## config.mk

```make
export PLATFORM = asap7
export DESIGN_NAME = dma_arbiter
export DESIGN_NICKNAME = d
export VERILOG_FILES = /design/src/rtl/dma_arbiter.sv
export SDC_FILE = /design/constraint.sdc
export NUM_CORES = 1
export LEC_CHECK = 0
export BUFFER_PORTS_ARGS = -buffer_cell BUFx3_ASAP7_75t_R
export CORE_MARGIN = 2.5
export CORE_UTILIZATION = 51
export CORNER = TC
export DETAILED_ROUTE_END_ITERATION = 6
export PLACE_DENSITY = 0.85
export SLEW_MARGIN = 20
export SYNTH_ARGS = -nofsm -noshare
export SYNTH_HDL_FRONTEND = slang
export SYNTH_SLANG_ARGS = --single-unit
export TNS_END_PERCENT = 20
```

## constraint.sdc

```tcl
# times in ps, capacitances in fF
create_clock -name I_clock -period 315 [get_ports I_clock]
set_clock_uncertainty 10 [all_clocks]
set_input_delay 15.75 -clock I_clock [delete_from_list [all_inputs] [get_ports I_clock]]
set_output_delay 15.75 -clock I_clock [all_outputs]
set_load 2 [all_outputs]
```

## src/rtl/dma_arbiter.sv

```systemverilog
// 2A03 CPU-bus arbiter: shares the bus between the 6502 core,
// OAM sprite DMA and DMC sample fetches, stalling the core via ready.
module dma_arbiter #(
  parameter logic [15:0] OAM_DATA_ADDR = 16'h2004,
  parameter logic [15:0] OAM_TRIG_ADDR = 16'h4014
) (
  input  logic        I_clock,
  input  logic        I_reset,
  input  logic        I_cycle,
  input  logic [15:0] I_cpu_addr,
  input  logic [7:0]  I_cpu_wr_data,
  input  logic        I_cpu_rdwr,
  input  logic [7:0]  I_rd_data,
  input  logic        I_dmc_req,
  input  logic [15:0] I_dmc_addr,
  output logic        O_cpu_ready,
  output logic        O_dma_active,
  output logic [15:0] O_addr,
  output logic [7:0]  O_wr_data,
  output logic        O_rdwr,
  output logic        O_dmc_ack,
  output logic [7:0]  O_dmc_data
);

  localparam logic [2:0] S_IDLE      = 3'd0;
  localparam logic [2:0] S_HALT      = 3'd1;
  localparam logic [2:0] S_ALIGN     = 3'd2;
  localparam logic [2:0] S_OAM_RD    = 3'd3;
  localparam logic [2:0] S_OAM_WR    = 3'd4;
  localparam logic [2:0] S_DMC_DUMMY = 3'd5;
  localparam logic [2:0] S_DMC_RD    = 3'd6;
  localparam logic [2:0] S_REALIGN   = 3'd7;

  logic [2:0]  state;
  logic [2:0]  nxt_state;
  logic        parity;
  logic        oam_mode;
  logic        nxt_oam;
  logic [7:0]  page;
  logic [7:0]  nxt_page;
  logic [7:0]  index;
  logic [7:0]  nxt_index;
  logic [15:0] nxt_addr;
  logic        next_get;
  logic        oam_trig;
  logic [2:0]  oam_get;

  // parity is that of the cycle in progress; the next one flips it
  assign next_get = parity;

  assign oam_trig = !I_cpu_rdwr
                 && (I_cpu_addr == OAM_TRIG_ADDR);

  // a pending DMC fetch steals any OAM get slot
  assign oam_get = I_dmc_req ? S_DMC_RD : S_OAM_RD;

  always_comb begin
    nxt_state = state;
    nxt_oam   = oam_mode;
    nxt_page  = page;
    nxt_index = index;
    unique case (state)
      S_IDLE: begin
        if (oam_trig) begin
          nxt_state = S_HALT;
          nxt_oam   = 1'b1;
          nxt_page  = I_cpu_wr_data;
          nxt_index = 8'h00;
        end else if (I_dmc_req) begin
          nxt_state = S_HALT;
          nxt_oam   = 1'b0;
        end
      end
      S_HALT: begin
        if (!oam_mode)
          nxt_state = S_DMC_DUMMY;
        else if (next_get)
          nxt_state = oam_get;
        else
          nxt_state = S_ALIGN;
      end
      S_ALIGN: begin
        nxt_state = oam_mode ? oam_get : S_DMC_RD;
      end
      S_DMC_DUMMY: begin
        nxt_state = next_get ? S_DMC_RD : S_ALIGN;
      end
      S_OAM_RD: begin
        nxt_state = S_OAM_WR;
      end
      S_OAM_WR: begin
        nxt_index = index + 8'd1;
        if (index == 8'hFF) begin
          nxt_state = S_IDLE;
          nxt_oam   = 1'b0;
        end else begin
          nxt_state = oam_get;
        end
      end
      S_DMC_RD: begin
        nxt_state = oam_mode ? S_REALIGN : S_IDLE;
      end
      S_REALIGN: begin
        nxt_state = oam_get;
      end
      default: begin
        nxt_state = S_IDLE;
        nxt_oam   = 1'b0;
      end
    endcase
  end

  always_comb begin
    nxt_addr = 16'h0000;
    unique case (nxt_state)
      S_IDLE:
        nxt_addr = 16'h0000;
      S_HALT, S_ALIGN:
        nxt_addr = nxt_oam ? {nxt_page, 8'h00}
                           : I_dmc_addr;
      S_OAM_RD, S_REALIGN:
        nxt_addr = {nxt_page, nxt_index};
      S_OAM_WR:
        nxt_addr = OAM_DATA_ADDR;
      S_DMC_DUMMY, S_DMC_RD:
        nxt_addr = I_dmc_addr;
      default:
        nxt_addr = 16'h0000;
    endcase
  end

  always_ff @(posedge I_clock or negedge I_reset) begin
    if (!I_reset) begin
      state        <= S_IDLE;
      parity       <= 1'b0;
      oam_mode     <= 1'b0;
      page         <= 8'h00;
      index        <= 8'h00;
      O_cpu_ready  <= 1'b1;
      O_dma_active <= 1'b0;
      O_addr       <= 16'h0000;
      O_wr_data    <= 8'h00;
      O_rdwr       <= 1'b1;
      O_dmc_ack    <= 1'b0;
      O_dmc_data   <= 8'h00;
    end else begin
      O_dmc_ack <= 1'b0;
      if (I_cycle) begin
        state        <= nxt_state;
        parity       <= ~parity;
        oam_mode     <= nxt_oam;
        page         <= nxt_page;
        index        <= nxt_index;
        O_cpu_ready  <= (nxt_state == S_IDLE);
        O_dma_active <= (nxt_state != S_IDLE);
        O_addr       <= nxt_addr;
        O_rdwr       <= (nxt_state != S_OAM_WR);
        if (state == S_OAM_RD)
          O_wr_data <= I_rd_data;
        if (state == S_DMC_RD) begin
          O_dmc_ack  <= 1'b1;
          O_dmc_data <= I_rd_data;
        end
      end
    end
  end

endmodule

```

==> impl_metrics.ini, run 1 <==
[job]
max-cap-violations = 0

[sta]
setup_ws_ps = -16.6
grt_setup_unrepaired = yes
setup-tns-final_ps = -229
slew_violations = 0
period_needed_ps = 332
worstMarginPinSlew_ps = 70.9
timing.fmax_mhz = 3020
maxSlewHeadroom = 0.778
hold_ws_ps = 5.68
hold_violations = 0
fin_crit_sh = 1.05
setup_viol = 17

[status]
outcome = finished with violations
violations = setup timing

[drt]
drt_first_pass_iters = 4
wirelength_um = 1540
first_iter_violations = 180
vias = 5112
drcViolationCount = 0
avgViaCountPerCell = 6.76
final_antenna_net_count = 0
wl_per_cell_um = 2.03

[power_and_ir_drop]
clockPowerShare = 0.108
comb_power_share = 0.644
switching_share = 0.403
power_density_nw_per_um2 = 18800
switching_power_mw = 0.591
cellInternalPower_mw = 0.877
p_seq_frac = 0.248
vdd_drop_max_mv = 9.55
power.leakage_nw = 61.9

[worst_setup_path]
worstRegToRegCells = 7
end_kind = flop
cp.required_ps = 350
start_kind = flop
worstReg2RegEnd = O_addr[10]$_DFFE_PN0P_
path_class = flop to flop
r2r-start = index[3]$_DFFE_PN0P_
cp_max_fo = 8
worst-endpoint-arrival_ps = 367
ff2ff_setup_slack_ps = -17

[yosys]
synth_area_leaders = DFFASRHQNx1 40%, AO21x1 6.7%, OA21x2 5.7%
synth_cell_types = 33
avgSynthCellArea_sq_um = 0.135
synthTopCellsByCount = 61 x INVx1, 57 x DFFASRHQNx1, 41 x AO21x1, 30 x OA21x2, 25 x NAND2x1
yosysWarnings = 1
synth.most_common_cell = INVx1
syn_area_sq_um = 53.6
ys_seq_elements = 57
seq_area_frac_synth = 0.403
synth_top_area_cell = DFFASRHQNx1
yosysTopAreaCellShare = 0.403
synth_cells = 398
synth_ff_type = DFFASRHQNx1
synth-async-reset-ratio = 1.00

[floorplanning]
start_util = 0.526
core_sq_um = 102
num_rows = 37
ios = 89
die_w_um = 15.2
fp.dieH_um = 15.2
dieArea_sq_um = 233

[global_route]
grt_first_pass_wirelength_um = 2380
grtUsageTotal = 0.0786
grt_overflow = 0
grt_max_degree = 56
grt_pass1_vias = 4769

[cts]
clock_sink_count = 57
cts_buffers = 9
htree_levels = 3
cts_root_buf = BUFx2
clk_latency_ps = 63
cts_tree = built
cts.clk_slew.worst_paths_ps = 31
cts.path.max_buffers = 2

[placement]
post-place-cells = 639
port_buffers = 88
dp_hpwl_um = 1070
dpl_worst_slack_ps = -19.1
finalWeightedCongestion = 0.590

[cells_and_area]
drive_gt1_frac = 0.485
diodes = 0
stdcell_count = 756
fin_util = 0.765
nets = 730
area_delta_synth_final_pct = 45.7

[min_path]
holdCritStartpoint = I_cycle
whs_endpoint = O_addr[8]$_DFFE_PN0P_
holdPathStages = 3
min_path_type = input pin to flop
-- worst max-delay path, cell delays in order (launching register included) --
cell and delay, ps:
DFFASRHQNx1 65, OR5x1 62, OR2x2 34, AOI221x1 21, OA31x2 33, OA21x2 32, AO221x1 34, OA22x2 22
-- cell families after synthesis --
logic type,Yosys count,synth area share
flip-flops,57,0.403
AND/OR/NAND/NOR,110,0.188
AO/OA/AOI/OAI,140,0.305
buffers and inverters,86,0.0909
other,1,0.000816
XOR/XNOR,4,0.0120
-- cell usage in the layout, fill, tap and decap left out, drive strengths merged, types with 4 or more instances in the layout --
master     synthesis  final
BUF               25    250
INV               61     64
DFFASRHQN         57     57
TIEHI              1     57
AO21              41     41
OA21              30     30
NAND2             25     25
NOR2              21     21
AO221             16     16
AND2              15     15
OR3               14     14
OAI21             13     13
OA211             11     11
AND4              11     11
OR4                9      9
AOI211             9      9
OA22               9      9
AND3               7      7
OR5                4      4
-- through the flow --
stage,power [mW],instance area [sq um]
6_report,1.47,78.0
5_1_grt,1.52,78.0
4_1_cts,1.44,77.0
3_5_place_dp,1.23,68.2
3_3_place_gp,1.21,68.2
2_1_floorplan,0.981,56.1
-- power groups by stage --
stage               registers (mW)  clock network [mW]  logic [mW]
floorplan                    0.373                   0       0.608
global placement             0.372                   0       0.841
detailed placement           0.374                   0       0.852
CTS                          0.367               0.160       0.917
global route                 0.368               0.168       0.981
finish                       0.364               0.159       0.945
-- worst max-delay path by stage --
| stage | cells past startpoint | from | end | slack (ps) |
|---|---|---|---|---|
| 4_1_cts | 8 | state[2]$_DFFE_PN0P_ | O_addr[7]$_DFFE_PN0P_ | -14 |
| 5_1_grt | 9 | state[2]$_DFFE_PN0P_ | O_addr[7]$_DFFE_PN0P_ | -24 |
| 3_5_place_dp | 9 | state[1]$_DFFE_PN0P_ | O_addr[13]$_DFFE_PN0P_ | -19 |
| 6_report | 7 | index[3]$_DFFE_PN0P_ | O_addr[10]$_DFFE_PN0P_ | -17 |
| 3_3_place_gp | 7 | state[2]$_DFFE_PN0P_ | O_addr[5]$_DFFE_PN0P_ | -14 |
| 2_1_floorplan | 8 | index[5]$_DFFE_PN0P_ | O_addr[15]$_DFFE_PN0P_ | -39 |
-- repair_timing --
action / CTS / global route
hold endpoints to repair: 102 / 1
cloned: 2 / 0
pin swaps: 6 / 7
endpoints found under the setup margin: 18 / 20
gates resized for setup: 3 / 3
setup buffers: 5 / 2
hold buffers: 89 / 1
-- flip-flops by register name, summed over array words and instances (netlist names) --
| register | flops |
|---|---|
| oam_mode | 1 |
| index | 8 |
| next_get | 1 |
| O_rdwr | 1 |
| O_addr | 16 |
| O_dmc_ack | 1 |
| O_dmc_data | 8 |
| O_cpu_ready | 1 |
| O_wr_data | 8 |
| state | 3 |
| O_dma_active | 1 |
| page | 8 |
-- area by class of cell --
| class | instances | area [sq um] |
|---|---|---|
| clock buffers | 13 | 1.39 |
| clock inverters | 3 | 0.248 |
| fillers | 448 | 23.9 |
| inverters | 61 | 2.68 |
| multi-input cells | 254 | 27.2 |
| flip-flops and latches | 57 | 21.6 |
| well taps | 74 | 2.16 |
| tie cells | 57 | 2.49 |
| repair buffers | 237 | 20.2 |
-- layer usage --
metal / up-vias / routed length (um) / share of wire / track usage
M7: - / 0 / 0 / 0
M6: 0 / 0 / 0 / 0
M5: 0 / 65 / 0.042 / 0.0290
M4: 58 / 218 / 0.14 / 0.0295
M3: 461 / 738 / 0.48 / 0.157
M2: 2695 / 512 / 0.33 / 0.168
M1: 1898 / - / - / -
No activity file was read; power rests on OpenSTA's default activity.
==> inputs of run 2 (changes only) <==
--- a/config.mk
+++ b/config.mk
@@ -11,6 +11,7 @@
 export CORNER = TC
 export DETAILED_ROUTE_END_ITERATION = 6
 export PLACE_DENSITY = 0.85
+export SETUP_SLACK_MARGIN = 50.0
 export SLEW_MARGIN = 20
 export SYNTH_ARGS = -nofsm -noshare
 export SYNTH_HDL_FRONTEND = slang
==> run 2 against run 1 <==
  * The run still ends with setup timing unresolved
  * Sequential share of layout area is 0.37 points lower
  * Register-to-register slack barely moved
  * Worst setup slack got worse by 0.63 ps
  * Routed wire length grew 0.72%
  * Largest cell class unchanged
  * Non-clock buffer count fell by 6
  * Largest power group unchanged
  * Fmax shrank 0.19%
  * Critical endpoint unchanged
  * Sequential cell count unchanged
  * Die area stayed put
  * Sequential power increased by 2%
  * Via count shrank 1.6%
==> impl_metrics.ini, run 2 (synthesized netlist as in run 1, its figures left out) <==
[cts]
cts_tree = built
htree_levels = 3
cts_root_buf = BUFx2
clk_latency_ps = 62
cts.path.max_buffers = 2
clock_sink_count = 57
cts_buffers = 9
cts.clk_slew.worst_paths_ps = 29

[cells_and_area]
largest_reg_flops = 16
largest_register = O_addr
stdcell_area_sq_um = 79.1
nets = 724
layout_common_cells = 135 x BUFx3, 95 x BUFx2, 58 x INVx1
area_delta_synth_final_pct = 47.6
drive_gt1_frac = 0.499
final_common_cell = BUFx3
diodes = 0

[power_and_ir_drop]
comb_power_share = 0.652
p_seq_frac = 0.254
vdd_drop_max_mv = 9.18
power_density_nw_per_um2 = 18500
cellInternalPower_mw = 0.870
clockPowerShare = 0.094
switching_share = 0.406
switching_power_mw = 0.596
power.leakage_nw = 63.2
power_mw = 1.47

[drt]
wl_per_cell_um = 2.06
first_iter_violations = 151
avgViaCountPerCell = 6.71
wirelength_um = 1550
drcViolationCount = 0
final_antenna_net_count = 0
drt_first_pass_iters = 5
dr_wl_m4_um = 221
vias = 5029
wl_m2_um = 498
wl_m3_um = 751

[floorplanning]
num_rows = 37
dieArea_sq_um = 233
core_sq_um = 102
ios = 89
die_w_um = 15.2
fp.dieH_um = 15.2
start_util = 0.526

[worst_setup_path]
cp.required_ps = 350
cp_max_fo = 8
r2r-start = index[3]$_DFFE_PN0P_
start_kind = flop
worst-endpoint-arrival_ps = 367
path_class = flop to flop
startpoint = index[3]$_DFFE_PN0P_
end_kind = flop
ff2ff_setup_slack_ps = -17

[sta]
slew_violations = 0
grt_setup_unrepaired = yes
period_needed_ps = 332
worstMarginPinSlew_ps = 73.7
setup-tns-final_ps = -234
timing.fmax_mhz = 3010
setup_ws_ps = -17.3
setup_viol = 16
hold_violations = 0
fin_crit_sh = 1.05
maxSlewHeadroom = 0.770

[global_route]
grtUsageTotal = 0.0797
grt_overflow = 0
grt_max_degree = 56
grt_first_pass_wirelength_um = 2430
grt_pass1_vias = 4758

[placement]
dp_hpwl_um = 1070
port_buffers = 88
dpl_worst_slack_ps = -15.4
placed_area_sq_um = 68.1
finalWeightedCongestion = 0.586

[job]
max-cap-violations = 0

[min_path]
min_path_type = input pin to flop
holdCritStartpoint = I_dmc_addr[15]

[status]
violations = setup timing
outcome = finished with violations
## run 2: cell count changes in the layout (fill, tap and decap cells not counted), sizes merged
cell	before	now
BUF	250	245
INV	64	63
## run 2: power by group through the flow
stage	logic (mW)	clock network, mW	registers (mW)
after floorplan	0.608	0	0.373
after global placement	0.825	0	0.371
after detailed placement	0.839	0	0.372
after CTS	0.927	0.139	0.369
after global routing	0.993	0.147	0.378
final	0.956	0.137	0.373
## run 2: worst max-delay path: stages, from the launching register on
cell and delay (ps):
DFFASRHQNx1 65, OR5x1 54, BUFx3 24, NOR2x1 13
OR3x1 22, AND4x1 34, OA21x2 33, AO221x1 34
OA22x2 22
## run 2: path summary, 6_finish.rpt
| kind | to | depth (start not counted) |
|---|---|---|
| min in group asynchronous | O_cpu_ready$_DFFE_PN1P_ | 6 |
| max in group asynchronous | index[3]$_DFFE_PN0P_ | 7 |
| max | O_addr[10]$_DFFE_PN0P_ | 8 |
| min | O_addr[15]$_DFFE_PN0P_ | 4 |
| min reg2reg | O_addr[6]$_DFFE_PN0P_ | 1 |
| max reg2reg | O_addr[10]$_DFFE_PN0P_ | 8 |
## run 2: layout make-up
| cell class | instances | area (sq um) |
|---|---|---|
| tie cells | 57 | 2.49 |
| fillers | 404 | 22.8 |
| flip-flops and latches | 57 | 21.6 |
| well taps | 74 | 2.16 |
| inverters | 61 | 2.74 |
| repair buffers | 231 | 20.2 |
| clock buffers | 14 | 1.22 |
| multi-input cells | 254 | 28.6 |
| clock inverters | 2 | 0.146 |
## run 2: what timing repair did
action | 4_1_cts | 5_1_grt
endpoints found under the hold margin | 102 | 0
setup buffers | 6 | 2
hold buffers | 83 | 0
gates resized for setup | 31 | 11
cloned | 2 | 0
setup endpoints to repair | 55 | 54
pin swaps | 54 | 31
## run 2: per-layer routing
| metal | vias to the layer above | part of all wire | GRT usage |
|---|---|---|---|
| M1 | 1886 | - | - |
| M2 | 2629 | 0.32 | 0.165 |
| M3 | 442 | 0.49 | 0.161 |
| M4 | 72 | 0.14 | 0.0344 |
| M5 | 0 | 0.048 | 0.0278 |
| M6 | 0 | 0 | 0 |
| M7 | - | 0 | 0 |
## run 2: stage by stage
step	utilization	instances	hold WS, ps
finish	0.776	750	7.58
global route	0.776	750	1.84
CTS	0.762	746	4.26
detailed placement	0.668	639	30.5
global placement	0.668	639	30.2
floorplan	-	454	-20.9
==> inputs of run 3 (changes only) <==
--- a/config.mk
+++ b/config.mk
@@ -5,6 +5,7 @@
 export SDC_FILE = /design/constraint.sdc
 export NUM_CORES = 1
 export LEC_CHECK = 0
+export ABC_AREA = 1
 export BUFFER_PORTS_ARGS = -buffer_cell BUFx3_ASAP7_75t_R
 export CORE_MARGIN = 2.5
 export CORE_UTILIZATION = 51
==> run 3 against run 2 <==
  * Clock-buffer cell count up 2
  * The run still ends with setup timing unresolved
  * Fmax up 4.0%
  * Worst setup slack better by 13 ps
  * Final area up 6.4%
  * Critical path type unchanged
  * Combinational power down 8.1%
  * Clock power up 43%
  * Highest routed layer unchanged
  * Die area up 5.7%
  * Area after synthesis up 8.6%
==> impl_metrics.ini, run 3 <==
[drt]
final_antenna_net_count = 0
wl_per_cell_um = 1.93
drcViolationCount = 0
wirelength_um = 1560
drt_first_pass_iters = 4
first_iter_violations = 130
vias = 5057
avgViaCountPerCell = 6.26

[cts]
cts_buffers = 9
cts_root_buf = BUFx4
htree_levels = 3
cts.clk_slew.worst_paths_ps = 19
clock_sink_count = 57
cts.path.max_buffers = 2
clk_latency_ps = 61
cts_tree = built

[worst_setup_path]
cp.required_ps = 347
cp_max_fo = 8
worstRegToRegCells = 11
end_kind = flop
ff2ff_setup_slack_ps = -4
path_class = flop to flop
start_kind = flop
r2r-start = state[1]$_DFFE_PN0P_
worstReg2RegEnd = O_addr[3]$_DFFE_PN0P_
worst-endpoint-arrival_ps = 352

[cells_and_area]
largest_reg_flops = 16
diodes = 0
area_delta_synth_final_pct = 44.7
layout_common_cells = 121 x BUFx3, 86 x BUFx2, 73 x NOR2x1
final_common_cell = BUFx3
largest_register = O_addr
fillCellCount = 437
nets = 780
drive_gt1_frac = 0.393

[floorplanning]
start_util = 0.533
num_rows = 38
dieArea_sq_um = 246
fp.dieH_um = 15.7
die_w_um = 15.7
ios = 89
core_sq_um = 109

[yosys]
synth-xor-area-share = 0.00551
synth_top_area_cell = DFFASRHQNx1
yosysWarnings = 1
synth_comb_area_leader = simple AND/OR/NAND/NOR gates
seq_area_frac_synth = 0.371
synth.most_common_cell = NOR2x1
synth_cells = 458
avgSynthCellArea_sq_um = 0.127
ys_seq_elements = 57
synth_area_leaders = DFFASRHQNx1 37%, NOR2x1 13%, AOI21x1 12%
synth-async-reset-ratio = 1.00
synth_cell_types = 29
synth_ff_type = DFFASRHQNx1
synth_compound_area_frac = 0.229
synthSimpleGateAreaFrac = 0.305
synth-adder-area-share = 0
yosysTopAreaCellShare = 0.371
syn_area_sq_um = 58.2
synthTopCellsByCount = 84 x NOR2x1, 75 x INVx1, 60 x AOI21x1, 57 x DFFASRHQNx1

[sta]
hold_ws_ps = 2.82
setup-tns-final_ps = -30.9
timing.fmax_mhz = 3130
fin_crit_sh = 1.01
slew_violations = 0
hold_violations = 0
setup_viol = 15
worstMarginPinSlew_ps = 148
maxSlewHeadroom = 0.539
setup_ws_ps = -4.49
period_needed_ps = 319
grt_setup_unrepaired = yes

[global_route]
grt_max_degree = 56
grt_overflow = 0
grt_first_pass_wirelength_um = 2470
grt_pass1_vias = 4960
grtUsageTotal = 0.0763

[min_path]
holdCritStartpoint = I_dmc_addr[11]
whs_endpoint = O_addr[11]$_DFFE_PN0P_
min_path_type = input pin to flop
holdPathStages = 5

[power_and_ir_drop]
power.leakage_nw = 65.2
power_density_nw_per_um2 = 17000
vdd_drop_max_mv = 7.97
power_mw = 1.43

[job]
max-cap-violations = 0

[placement]
port_buffers = 88
finalWeightedCongestion = 0.555
dp_hpwl_um = 1090

[status]
violations = setup timing
outcome = finished with violations
-- run 3: changes by cell type in the layout (fill, tap and decap cells not counted), moves of 11 or more --
cell     change
AO221x1     -16
OA21x2      -28
INVx1       +14
AOI21x1     +57
OA211x2     -11
NOR2x1      +61
OR3x1       -14
BUFx3       -14
AND3x1      +11
-- run 3: worst max-delay path by stage --
stage | to | slack, ps | startpoint
2_1_floorplan | O_addr[6]$_DFFE_PN0P_ | -21 | state[0]$_DFFE_PN0P_
3_3_place_gp | O_addr[8]$_DFFE_PN0P_ | -12 | state[1]$_DFFE_PN0P_
6_report | O_addr[3]$_DFFE_PN0P_ | -4 | state[1]$_DFFE_PN0P_
3_5_place_dp | O_addr[8]$_DFFE_PN0P_ | -20 | state[1]$_DFFE_PN0P_
4_1_cts | O_addr[12]$_DFFE_PN0P_ | 1 | state[1]$_DFFE_PN0P_
5_1_grt | O_addr[3]$_DFFE_PN0P_ | -15 | state[1]$_DFFE_PN0P_
-- run 3: where the power goes --
group	total (mW)	switching [mW]	internal, mW	leakage, nW
logic	0.879	0.497	0.382	52.6
clock network	0.196	0.0776	0.118	2.61
registers	0.358	0.0418	0.316	10.0
-- run 3: per-stage QoR --
stage | util | std cells | cell area (sq um) | setup WS [ps]
6_report | 0.771 | 808 | 84.2 | -4.49
3_3_place_gp | 0.670 | 701 | 73.1 | -11.6
2_1_floorplan | - | 514 | 60.9 | -21.5
4_1_cts | 0.754 | 803 | 82.3 | 1.41
3_5_place_dp | 0.670 | 701 | 73.1 | -20.1
5_1_grt | 0.771 | 808 | 84.2 | -14.6
-- run 3: metal layers --
metal	routed length, um	track usage	vias to the layer above	share of wire
M1	-	-	1921	-
M2	489	0.152	2706	0.31
M7	0	0	-	0
M3	816	0.165	379	0.52
M6	0	0	0	0
M5	64	0.0217	0	0.041
M4	188	0.0302	51	0.12
-- run 3: final cells by class --
cell class	count	area [sq um]	share of cell area
Inverter	78	3.62	0.0430
Tap cell	76	2.22	0.0263
Sequential cell	57	21.6	0.257
Tie cell	57	2.49	0.0296
Clock buffer	16	2.03	0.0241
Timing Repair Buffer	220	19.0	0.226
Multi-Input combinational cell	304	33.2	0.394
-- run 3: worst max-delay path: stages, from the launching register on --
cell	delay, ps
DFFASRHQNx1	69
BUFx3	27
NAND2x2	21
NOR2x2	19
AOI21x1	23
NAND2x2	19
INVx2	14
OAI21x1	20
AOI21x1	21
BUFx6f	26
NAND2x1	13
AOI21x1	13
-- run 3: what timing repair did --
item | 4_1_cts | 5_1_grt
endpoints found under the hold margin | 98 | 3
setup endpoints to repair | 35 | 35
pin swaps | 11 | 17
setup buffers | 5 | 0
resized for setup | 14 | 14
hold buffers | 81 | 3
-- run 3: cell families (layout without fill, tap and decap cells) --
group | after synthesis | in the layout
AND/OR/NAND/NOR | 180 | 180
AO/OA/AOI/OAI | 122 | 122
buffers and inverters | 96 | 314
flip-flops | 57 | 57
XOR/XNOR | 2 | 2
other | 1 | 57
